$ cat src/rtl/multi_cycle_ctrl_pkg.sv
// multi_cycle_ctrl_pkg: opcodes, state encodings and control codes for the multi-cycle controller
package multi_cycle_ctrl_pkg;
  localparam logic [5:0] OP_ADD   = 6'b000000;
  localparam logic [5:0] OP_SUB   = 6'b000001;
  localparam logic [5:0] OP_ADDIU = 6'b000010;
  localparam logic [5:0] OP_AND   = 6'b010000;
  localparam logic [5:0] OP_ORI   = 6'b010010;
  localparam logic [5:0] OP_OR    = 6'b010100;
  localparam logic [5:0] OP_SLL   = 6'b011000;
  localparam logic [5:0] OP_SLT   = 6'b100111;
  localparam logic [5:0] OP_SW    = 6'b110000;
  localparam logic [5:0] OP_LW    = 6'b110001;
  localparam logic [5:0] OP_BEQ   = 6'b110100;
  localparam logic [5:0] OP_BNE   = 6'b110101;
  localparam logic [5:0] OP_J     = 6'b111000;
  localparam logic [5:0] OP_JR    = 6'b111001;
  localparam logic [5:0] OP_JAL   = 6'b111010;
  localparam logic [5:0] OP_HALT  = 6'b111111;
  // bit 3 separates HALT from IF; both report 000 externally
  typedef enum logic [3:0] {
    S_IF     = 4'b0000,
    S_ID     = 4'b0001,
    S_EXE_LS = 4'b0010,
    S_MEM    = 4'b0011,
    S_WB_LD  = 4'b0100,
    S_EXE_BR = 4'b0101,
    S_EXE_AL = 4'b0110,
    S_WB_AL  = 4'b0111,
    S_HALT   = 4'b1000
  } state_e;
  typedef enum logic [2:0] {
    ALU_ADD = 3'b000,
    ALU_SUB = 3'b001,
    ALU_SLL = 3'b010,
    ALU_AND = 3'b100,
    ALU_OR  = 3'b101,
    ALU_SLT = 3'b110
  } alu_op_e;
  typedef enum logic [1:0] {
    PC_NEXT   = 2'b00,
    PC_BRANCH = 2'b01,
    PC_JR     = 2'b10,
    PC_JUMP   = 2'b11
  } pc_src_e;
  typedef enum logic [1:0] {
    RD_RA = 2'b00,
    RD_RT = 2'b01,
    RD_RD = 2'b10
  } reg_dst_e;
  typedef enum logic [2:0] {C_ALU, C_BR, C_LS, C_JMP, C_HALT, C_NOP} op_class_e;
  function automatic op_class_e op_class(input logic [5:0] op);
    case (op)
      OP_ADD, OP_SUB, OP_ADDIU, OP_AND, OP_ORI, OP_OR, OP_SLL, OP_SLT: return C_ALU;
      OP_BEQ, OP_BNE: return C_BR;
      OP_LW, OP_SW: return C_LS;
      OP_J, OP_JR, OP_JAL: return C_JMP;
      OP_HALT: return C_HALT;
      default: return C_NOP;
    endcase
  endfunction
  function automatic logic is_rtype(input logic [5:0] op);
    return op == OP_ADD || op == OP_SUB || op == OP_AND || op == OP_OR || op == OP_SLL || op == OP_SLT;
  endfunction
endpackage

$ cat src/rtl/multi_cycle_ctrl_decode.sv
// ctrl_decode: control outputs decoded from FSM state, held opcode and ALU flags
module ctrl_decode
  import multi_cycle_ctrl_pkg::*;
#(
  parameter int RA_REG = 31
) (
  input  state_e      state,
  input  logic [5:0]  op,
  input  logic        zero,
  input  logic        sign,
  output logic        pc_wre,
  output logic        ir_wre,
  output logic        reg_wre,
  output logic        m_rd,
  output logic        m_wr,
  output logic        alu_src_a,
  output logic        alu_src_b,
  output logic [2:0]  alu_op,
  output logic        ext_sel,
  output logic [1:0]  reg_dst,
  output logic        db_data_src,
  output logic [1:0]  pc_src,
  output logic        halted
);
  op_class_e cls;
  logic      taken;
  logic      link;
  logic      unused_sign;
  assign unused_sign = sign;
  always_comb begin
    cls         = op_class(op);
    taken       = (op == OP_BEQ && zero) || (op == OP_BNE && !zero);
    // a link to r0 would be discarded by the register file anyway
    link        = state == S_ID && op == OP_JAL && RA_REG != 0;
    ir_wre      = state == S_IF;
    pc_wre      = (state == S_ID && (cls == C_JMP || cls == C_NOP)) || state == S_EXE_BR ||
                  (state == S_MEM && op == OP_SW) || state == S_WB_AL || state == S_WB_LD;
    reg_wre     = state == S_WB_AL || state == S_WB_LD || link;
    m_rd        = state == S_MEM && op == OP_LW;
    m_wr        = state == S_MEM && op == OP_SW;
    pc_src      = (state == S_EXE_BR && taken) ? PC_BRANCH :
                  (state == S_ID && (op == OP_J || op == OP_JAL)) ? PC_JUMP :
                  (state == S_ID && op == OP_JR) ? PC_JR : PC_NEXT;
    alu_op      = (op == OP_SUB || op == OP_BEQ || op == OP_BNE) ? ALU_SUB :
                  (op == OP_AND) ? ALU_AND :
                  (op == OP_OR || op == OP_ORI) ? ALU_OR :
                  (op == OP_SLL) ? ALU_SLL :
                  (op == OP_SLT) ? ALU_SLT : ALU_ADD;
    alu_src_a   = op == OP_SLL;
    alu_src_b   = op == OP_ADDIU || op == OP_ORI || op == OP_LW || op == OP_SW;
    ext_sel     = op != OP_ORI;
    reg_dst     = (op == OP_JAL) ? RD_RA : is_rtype(op) ? RD_RD : RD_RT;
    db_data_src = op == OP_LW;
    halted      = state == S_HALT;
  end
endmodule

$ cat src/rtl/multi_cycle_ctrl.sv
// multi_cycle_ctrl: multi-cycle CPU control FSM with held opcode and registered state
module multi_cycle_ctrl
  import multi_cycle_ctrl_pkg::*;
#(
  parameter int RA_REG = 31
) (
  input  logic       CLK,
  input  logic       RST,
  input  logic [5:0] Op_code,
  input  logic       zero,
  input  logic       sign,
  output logic [2:0] state,
  output logic       PCWre,
  output logic       IRWre,
  output logic       RegWre,
  output logic       mRD,
  output logic       mWR,
  output logic       ALUSrcA,
  output logic       ALUSrcB,
  output logic [2:0] ALUOp,
  output logic       ExtSel,
  output logic [1:0] RegDst,
  output logic       DBDataSrc,
  output logic [1:0] PCSrc,
  output logic       Halted
);
  state_e     state_q, state_d;
  logic [5:0] op_q, op_d, dec_op;
  op_class_e  id_cls;
  logic       pc_wre, ir_wre, reg_wre, m_rd, m_wr, halted;
  always_comb begin
    id_cls  = op_class(Op_code);
    op_d    = (state_q == S_ID) ? Op_code : op_q;
    state_d = S_IF;
    case (state_q)
      S_IF:     state_d = S_ID;
      S_ID:     state_d = (id_cls == C_ALU) ? S_EXE_AL :
                          (id_cls == C_BR) ? S_EXE_BR :
                          (id_cls == C_LS) ? S_EXE_LS :
                          (id_cls == C_HALT) ? S_HALT : S_IF;
      S_EXE_AL: state_d = S_WB_AL;
      S_EXE_LS: state_d = S_MEM;
      S_MEM:    state_d = (op_q == OP_LW) ? S_WB_LD : S_IF;
      S_HALT:   state_d = S_HALT;
      default:  state_d = S_IF;
    endcase
    // ID decodes the freshly loaded instruction register; later states use the held copy
    dec_op  = (state_q == S_ID) ? Op_code : op_q;
  end
  always_ff @(posedge CLK) begin
    if (RST) begin
      state_q <= S_IF;
      op_q    <= '0;
    end else begin
      state_q <= state_d;
      op_q    <= op_d;
    end
  end
  ctrl_decode #(.RA_REG(RA_REG)) u_decode (
    .state       (state_q),
    .op          (dec_op),
    .zero        (zero),
    .sign        (sign),
    .pc_wre      (pc_wre),
    .ir_wre      (ir_wre),
    .reg_wre     (reg_wre),
    .m_rd        (m_rd),
    .m_wr        (m_wr),
    .alu_src_a   (ALUSrcA),
    .alu_src_b   (ALUSrcB),
    .alu_op      (ALUOp),
    .ext_sel     (ExtSel),
    .reg_dst     (RegDst),
    .db_data_src (DBDataSrc),
    .pc_src      (PCSrc),
    .halted      (halted)
  );
  always_comb begin
    state  = state_q[2:0];
    PCWre  = pc_wre & ~RST;
    IRWre  = ir_wre & ~RST;
    RegWre = reg_wre & ~RST;
    mRD    = m_rd & ~RST;
    mWR    = m_wr & ~RST;
    Halted = halted & ~RST;
  end
endmodule

$ cat config.mk
export PLATFORM = ihp-sg13g2
export DESIGN_NAME = multi_cycle_ctrl
export DESIGN_NICKNAME = d
export VERILOG_FILES = /design/src/rtl/multi_cycle_ctrl_pkg.sv /design/src/rtl/multi_cycle_ctrl_decode.sv /design/src/rtl/multi_cycle_ctrl.sv
export SDC_FILE = /design/constraint.sdc
export NUM_CORES = 1
export LEC_CHECK = 0
export ABC_AREA = 0
export BUFFER_PORTS_ARGS = -buffer_cell sg13g2_buf_2
export CAP_MARGIN = 40
export CORE_MARGIN = 20
export CORE_UTILIZATION = 35
export CTS_CLUSTER_SIZE = 8
export DETAILED_ROUTE_END_ITERATION = 16
export GPL_ROUTABILITY_DRIVEN = 1
export PLACE_DENSITY = 0.64
export SETUP_SLACK_MARGIN = 0.4
export SLEW_MARGIN = 30
export SYNTH_ARGS = -nofsm -noshare
export SYNTH_HDL_FRONTEND = slang
export SYNTH_SLANG_ARGS = --single-unit
$ cat constraint.sdc
create_clock -name CLK -period 1.16 [get_ports CLK]
set_input_delay 0.058 -clock CLK [delete_from_list [all_inputs] [get_ports CLK]]
set_output_delay 0.058 -clock CLK [all_outputs]
set_load 0.02 [all_outputs]
==> flow_summary.yaml, run 1 <==
run_status:
  outcome: "complete, but fails checks"
  violations: "negative setup slack"
worst_hold_path:
  hold_path.class: "input pin to register"
  holdPathStages: 4
global_route:
  grt_max_degree: 9
  antenna_found_initial: 0
  top_usage_layer: "Metal2"
  grt_pass1_vias: 1622
  use_metal2: 0.149
  grt_use_total: 0.0579
  grt_use_metal3: 0.0899
  grt_overflow: 0
  grt_pass1_wl_um: 10300
  use_metal4: 0
synth:
  synth-main-ff-cell: "dfrbpq_1"
  synthMuxAreaShare: 0.0455
  ys_types: 36
  synth_xor_area_frac: 0.0179
  avgSynthCellArea_sq_um: 11.7
  ys_ff_latch: 10
  ys_warn_count: 1
  syn_inst: 208
  synth-seq-area-share: 0.202
  synth-simple-area-share: 0.431
  synth-compound-area-share: 0.180
  synth_comb_area_leader: "simple AND/OR/NAND/NOR gates"
  syn-cell-area_sq_um: 2430
clocking:
  clk_path_buf_depth: 2
  cts_hold_buf: 0
  cts_tree: "built"
  cts_inserted_buffers: 3
  cts_root_buf: "buf_4"
  htreeDepth: 1
  cts_sinks: 10
  cts.clk_slew.worst_paths_ps: 40
  clk_latency_ps: 170
final_layout:
  final_cell_mix: "buf_1 (49), buf_2 (27), buf_8 (20), o21ai_1 (17), nor3_1 (16)"
  syn2layout_area_growth_pct: 48.5
  final_nets: 306
  final_common_cell: "buf_1"
  n_antenna_cell: 0
  drive_gt1_frac: 0.339
pwr:
  p_seq_frac: 0.388
  switchingPower_mw: 0.414
  power-per-cell-area_nw_per_um2: 379
  p_sw_frac: 0.303
  clkPwrFrac: 0.129
  ir_worst_vdd_mv: 2.67
  leakage_nw: 215
  internal_power_mw: 0.954
  power_frac_comb: 0.483
floorplan:
  dieArea_sq_um: 15200
  start_util: 0.369
  pin_count: 30
  chipWidth_um: 123
  design.core.area_sq_um: 6590
  taps: 0
  row_count: 21
  fp.dieH_um: 123
critical_path:
  slowest_delay_ps: 200
  worst-path-stages: 8
  worst_setup_path_end_kind: "output port"
  cp_max_fo: 5
  arrival_ps: 1230
  path_class: "register to output port"
  critPathTopFamily: "simple AND/OR/NAND/NOR gates"
  path_buf_inv: 3
  start_kind: "register"
  crit_top_cell: "buf_2"
  cp_slowest_cell: "or4_1"
  crit_chain: "buf_1, nor2b_2, buf_2, nand2_2, or4_1, or3_1, o21ai_1, buf_2"
  crit_required_ps: 1100
  r2r.worst_path.cells: 10
timing:
  rsz0062_at_grt: "yes"
  fin_skew_ps: 1.08
  fin_ws_ps: -125
  hold_violations: 0
  setup_viol: 15
  slew_violations: 0
  relSlewSlack: 0.922
  hold-worst-slack_ps: 187
  tightest_slew_ps: 196
  finalCritPeriodShare: 1.11
  drv_fanout: 0
  finalCriticalPeriod_ps: 1280
  fmaxAchievable_mhz: 778
detailed_routing:
  firstDrtPassIters: 4
  vias: 1788
  wl_um: 6940
  avgRoutedWirePerCell_um: 23.5
  drc_errors: 0
  drtIter0Drc: 135
  via_per_inst: 6.06
  postRouteAntennaNets: 0
job:
  max-cap-violations: 0
placement:
  gp_congestion: 0.509
  io_buffers: 28
  pre_cts_slack_ps: 29.2
  hpwl_um: 4930
## final cells by class
type | instances | area, sq um
fillers | 381 | 2980
multi-input cells | 167 | 1830
repair buffers | 96 | 1110
flip-flops and latches | 10 | 503
tie cells | 10 | 72.6
clock buffers | 4 | 50.8
inverters | 8 | 45.4
## sequential cells by signal, summed over array words and instances (netlist names)
signal,flops
op_q,6
state_q,4
## through the flow
stage          power, mW  utilization  instances  cell area [sq um]  TNS [ps]
2_1_floorplan      0.843            -        217               2540         0
6_report            1.37        0.548        295               3610      -985
3_3_place_gp       0.967        0.429        261               2830         0
3_5_place_dp       0.971        0.429        261               2830         0
4_1_cts             1.31        0.523        287               3450     -1000
5_1_grt             1.44        0.548        295               3610     -2190
## path summary, 6_finish.rpt
path	start	endpoint	slack, ps
max	state_q[1]$_SDFF_PP0_	PCSrc[0]	-120
min	RST	state_q[3]$_SDFF_PP0_	190
max reg2reg	state_q[1]$_SDFF_PP0_	state_q[1]$_SDFF_PP0_	-10
min reg2reg	op_q[4]$_SDFF_PP0_	op_q[4]$_SDFF_PP0_	360
## layer usage
layer / vias up / routed length, um
Metal2: 812 / 3500
Metal4: 0 / 404
Metal3: 83 / 3040
Metal5: - / 0
Metal1: 893 / -
## power groups by stage
stage | clock, mW | combinational, mW | sequential [mW]
2_1_floorplan | 0 | 0.327 | 0.515
3_3_place_gp | 0 | 0.439 | 0.528
3_5_place_dp | 0 | 0.442 | 0.529
4_1_cts | 0.182 | 0.599 | 0.527
5_1_grt | 0.195 | 0.707 | 0.533
6_report | 0.177 | 0.661 | 0.530
## what timing repair did
| action | in CTS | in global routing |
|---|---|---|
| gates resized for setup | 52 | 15 |
| pin swaps | 21 | 15 |
| setup buffers | 22 | 8 |
| endpoints found under the setup margin | 27 | 27 |
## Yosys cell counts (all sizes together), types with 6 or more instances
library cell	instances	area share
o21ai	17	0.063
nand2	23	0.070
inv	8	0.018
mux2	6	0.046
nor2	13	0.042
dfrbpq	10	0.20
buf	22	0.10
nand2b	11	0.043
nor2b	6	0.024
nor4	9	0.040
a21oi	19	0.071
nand3	8	0.030
nor3	19	0.071
## kinds of logic (layout without fill, tap and decap cells)
logic type      Yosys count  after routing
simple gates            113            113
compound gates           45             45
other cells               1             10
buf+inv                  30            108
mux                       6              6
xor+xnor                  3              3
flops                    10             10
## tightest hold or removal path: stages
cell and delay, ps:
buf_2 110, nor2_2 50, nand3b_1 50, o21ai_1 50
(Power assumes the default switching activity.)
==> run 2: changes to the inputs <==
CORE_ASPECT_RATIO = 1.2   (was default)
GPL_ROUTABILITY_DRIVEN = default   (was 1)
==> run 2 against run 1 <==
Compared with the run above: the flow still finishes with violations (negative setup slack); flip-flop and latch count unchanged; setup slack about the same; cell count decreased by 2.7%; non-clock buffer count decreased by 8; register-to-register slack improved by 90 ps; combinational power decreased by 10%; die area increased by 0.18%; clock skew increased by 5.2 ps; power decreased by 3.9%; critical path type unchanged; critical endpoint is now ALUSrcB; highest routed layer unchanged.
==> flow_summary.yaml, run 2 (synthesized netlist as in run 1, its figures left out) <==
global_route:
  antenna_found_initial: 0
  grt_pass1_wl_um: 9620
  grt_overflow: 0
  grt_max_degree: 9
  grt_pass1_vias: 1575
  grt_use_total: 0.0551
final_layout:
  largest_register: "op_q"
  fillers: 416
  fin_area_sq_um: 3390
  final_common_cell: "buf_1"
  final_cell_mix: "buf_1 (44), buf_2 (31), o21ai_1 (17), nand2_1 (15), nor3_1 (15)"
  drive_gt1_frac: 0.317
  largest_register_ffs: 6
  reg_top3: "op_q (6), state_q (4)"
  n_antenna_cell: 0
  final_nets: 298
  syn2layout_area_growth_pct: 39.3
detailed_routing:
  drtIter0Drc: 118
  postRouteAntennaNets: 0
  wl_um: 6490
  drc_errors: 0
  avgRoutedWirePerCell_um: 22.6
  vias: 1709
  firstDrtPassIters: 4
  via_per_inst: 5.95
placement:
  hpwl_um: 4930
  io_buffers: 28
  place_area_sq_um: 2850
  gp_congestion: 0.491
  pre_cts_slack_ps: 18.7
critical_path:
  path_buf_inv: 3
  worst_setup_path_end_kind: "output port"
  crit_chain: "or2_1, o21ai_1, buf_2, buf_1, and4_1, o21ai_1, o21ai_1, buf_2"
  start_kind: "register"
  slowest_delay_ps: 200
  path_class: "register to output port"
  arrival_ps: 1230
  cp_max_fo: 4
  critPathTopFamily: "buffers and inverters"
  cp_slowest_cell: "dfrbpq_2"
  crit_top_cell: "o21ai_1"
  crit_required_ps: 1100
clocking:
  cts_sinks: 10
  cts.clk_slew.worst_paths_ps: 50
  cts_tree: "built"
  htreeDepth: 1
  cts_inserted_buffers: 3
  clk_path_buf_depth: 2
  cts_root_buf: "buf_4"
  clk_latency_ps: 170
job:
  max-cap-violations: 0
run_status:
  violations: "negative setup slack"
  outcome: "complete, but fails checks"
pwr:
  p_sw_frac: 0.309
  finalPower_mw: 1.31
  internal_power_mw: 0.907
  leakage_nw: 217
  ir_worst_vdd_mv: 4.31
  p_seq_frac: 0.403
  switchingPower_mw: 0.406
  power-per-cell-area_nw_per_um2: 388
  clkPwrFrac: 0.144
  power_frac_comb: 0.453
floorplan:
  pin_count: 30
  chipWidth_um: 116
  start_util: 0.369
  row_count: 23
  design.core.area_sq_um: 6590
  fp.dieH_um: 131
  dieArea_sq_um: 15200
  taps: 0
timing:
  tightest_slew_ps: 204
  rsz0062_at_grt: "yes"
  setup_viol: 13
  finalCriticalPeriod_ps: 1280
  fmaxAchievable_mhz: 779
  slew_violations: 0
  fin_ws_ps: -124
  finalCritPeriodShare: 1.11
  setup_tns_ps: -1030
  hold-worst-slack_ps: 180
  drv_fanout: 0
  relSlewSlack: 0.918
  fin_skew_ps: 6.23
  hold_violations: 0
worst_hold_path:
  hold_path.class: "input pin to register"
## run 2: cell types whose count changed in the layout (fill, tap and decap cells not counted), sizes merged
cell,before,now
buf,100,92
## run 2: power groups by stage
stage	Combinational, mW	Sequential, mW	Clock [mW]
after floorplan	0.327	0.515	0
after global placement	0.444	0.529	0
after detailed placement	0.445	0.530	0
after CTS	0.557	0.529	0.193
after global routing	0.641	0.532	0.204
final	0.595	0.530	0.189
## run 2: final cells by class
cell class              count  area, sq um  area share
inverters                   8         45.4      0.0134
tie cells                  10         72.6      0.0214
multi-input cells         167         1810       0.535
repair buffers             88          905       0.267
flip-flops and latches     10          501       0.148
clock buffers               4         50.8      0.0150
## run 2: through the flow
stage	instances	util
after floorplan	217	-
after global placement	264	0.433
after detailed placement	264	0.433
after CTS	278	0.496
after global routing	287	0.514
final	287	0.514
## run 2: tightest hold or removal path, cell delays in order
cell      delay, ps
buf_2            90
nor2_1           50
nand3b_1         60
o21ai_1          60
## run 2: per-layer routing
metal	wire length, um	vias to the layer above	part of all wire	GRT usage
Metal3	2460	61	0.38	0.0766
Metal2	3570	770	0.55	0.154
Metal1	-	878	-	-
Metal4	446	0	0.069	0
Metal5	0	-	0	0
## run 2: repair_timing
action	4_1_cts	5_1_grt
setup buffers	10	9
gates resized for setup	36	14
pin swaps	20	20
hold endpoints to repair	0	0
hold buffers	0	0
setup endpoints to repair	27	28
## run 2: worst paths after layout
| check | from | to | slack, ps | cells past startpoint |
|---|---|---|---|---|
| worst min-delay path | RST | state_q[1]$_SDFF_PP0_ | 180 | 4 |
| worst max register to register | state_q[0]$_SDFF_PP0_ | op_q[3]$_SDFF_PP0_ | 80 | 8 |
| worst min register to register | op_q[5]$_SDFF_PP0_ | op_q[5]$_SDFF_PP0_ | 400 | 2 |
| worst max-delay path | state_q[3]$_SDFF_PP0_ | ALUSrcB | -120 | 8 |
==> run 3: changes to the inputs <==
RECOVER_POWER = 25   (was default)
==> run 3 against run 2 <==
Compared with the run above: the flow still finishes with violations (negative setup slack); critical path depth is the same; combinational power is essentially flat; setup slack gained 7.0 ps; utilization shrank 0.083 points; power is essentially flat.
==> flow_summary.yaml, run 3 (synthesized netlist as in run 1, its figures left out) <==
run_status:
  outcome: "complete, but fails checks"
  violations: "negative setup slack"
final_layout:
  largest_register: "op_q"
  multi_input_area_sq_um: 1810
  syn2layout_area_growth_pct: 39.1
  fillers: 418
  final_cell_mix: "buf_1 (47), buf_2 (28), o21ai_1 (17), nand2_1 (15), nor3_1 (15)"
  n_antenna_cell: 0
  drive_gt1_frac: 0.307
  reg_top3: "op_q (6), state_q (4)"
  ff_latch_area_sq_um: 501
  fin_area_sq_um: 3380
  final_nets: 298
  largest_register_ffs: 6
  final_common_cell: "buf_1"
critical_path:
  cp_max_fo: 4
  start_kind: "register"
  arrival_ps: 1220
  r2r.worst_path.cells: 8
  worst_setup_path_end_kind: "output port"
  path_class: "register to output port"
  crit_required_ps: 1100
timing:
  tightest_slew_ps: 211
  setup_viol: 13
  slew_violations: 0
  relSlewSlack: 0.916
  drv_fanout: 0
  fmaxAchievable_mhz: 783
  rsz0062_at_grt: "yes"
  hold-worst-slack_ps: 180
  finalCritPeriodShare: 1.10
  fin_skew_ps: 5.82
  hold_violations: 0
  fin_ws_ps: -117
  finalCriticalPeriod_ps: 1280
clocking:
  htreeDepth: 1
  clk_latency_ps: 170
  cts_root_buf: "buf_4"
  cts_inserted_buffers: 3
  cts_hold_buf: 0
  clk_path_buf_depth: 2
  cts_tree: "built"
  cts.clk_slew.worst_paths_ps: 50
  cts_sinks: 10
pwr:
  leakage_nw: 217
  internal_power_mw: 0.906
  ir_worst_vdd_mv: 4.28
  switchingPower_mw: 0.407
  finalPower_mw: 1.31
  p_seq_frac: 0.404
  power-per-cell-area_nw_per_um2: 388
  p_sw_frac: 0.310
  power_frac_comb: 0.452
  clkPwrFrac: 0.144
floorplan:
  row_count: 23
  start_util: 0.369
  dieArea_sq_um: 15200
  fp.dieH_um: 131
  pin_count: 30
  design.core.area_sq_um: 6590
  taps: 0
  chipWidth_um: 116
global_route:
  antenna_found_initial: 0
  grt_use_total: 0.0551
  grt_overflow: 0
  grt_max_degree: 9
  grt_pass1_wl_um: 9620
  grt_pass1_vias: 1575
detailed_routing:
  drc_errors: 0
  drtIter0Drc: 129
  wl_um: 6510
  avgRoutedWirePerCell_um: 22.7
  postRouteAntennaNets: 0
  vias: 1714
  via_per_inst: 5.97
  firstDrtPassIters: 4
job:
  max-cap-violations: 0
placement:
  io_buffers: 28
  gp_congestion: 0.491
  place_area_sq_um: 2850
  hpwl_um: 4930
worst_hold_path:
  holdPathStages: 4
  hold_path.class: "input pin to register"
[run 3: cell count changes in the layout (fill, tap and decap cells not counted)]
cell,previous run,this run
buf_1,44,47
buf_2,31,28
[run 3: area by class of cell]
| type | count | share of cell area |
|---|---|---|
| clock buffer | 4 | 0.0150 |
| inverter | 8 | 0.0134 |
| multi-input combinational | 167 | 0.536 |
| sequential | 10 | 0.148 |
| tie | 10 | 0.0215 |
| timing repair buffer | 88 | 0.266 |
[run 3: timing repair]
action	in CTS	in global routing
setup buffers	10	9
hold endpoints to repair	0	0
setup endpoints to repair	27	28
gates resized for setup	36	14
pin swaps	20	20
[run 3: power by group through the flow]
stage | Clock, mW | Combinational (mW) | Sequential, mW
final | 0.189 | 0.594 | 0.530
after CTS | 0.193 | 0.557 | 0.529
after detailed placement | 0 | 0.445 | 0.530
after global routing | 0.204 | 0.639 | 0.532
after global placement | 0 | 0.444 | 0.529
after floorplan | 0 | 0.327 | 0.515
[run 3: path summary, 6_finish.rpt]
path / from / to / slack [ps]
worst max-delay path: state_q[3]$_SDFF_PP0_ / ALUSrcB / -120
worst min register to register: op_q[5]$_SDFF_PP0_ / op_q[5]$_SDFF_PP0_ / 400
worst max register to register: state_q[0]$_SDFF_PP0_ / op_q[3]$_SDFF_PP0_ / 90
worst min-delay path: RST / state_q[1]$_SDFF_PP0_ / 180
[run 3: stage by stage]
step	util	cells	worst slack, ps	TNS (ps)
after global routing	0.513	287	-205	-2060
after detailed placement	0.433	264	18.7	0
final	0.513	287	-117	-996
after CTS	0.496	278	-119	-840
after global placement	0.433	264	44.9	0
after floorplan	-	217	93.3	0
[run 3: critical path, stage by stage (launching register included)]
cell and delay [ps]:
dfrbpq_2 200, or2_1 150, o21ai_1 140, buf_2 120, buf_1 70, and4_1 130, o21ai_1 60, o21ai_1 50
buf_2 120
[run 3: per-layer routing]
metal | vias to the layer above | wire [um] | global-route usage
Metal4 | 0 | 333 | 0
Metal3 | 50 | 2470 | 0.0766
Metal2 | 783 | 3700 | 0.154
Metal5 | - | 0 | 0
Metal1 | 881 | - | -
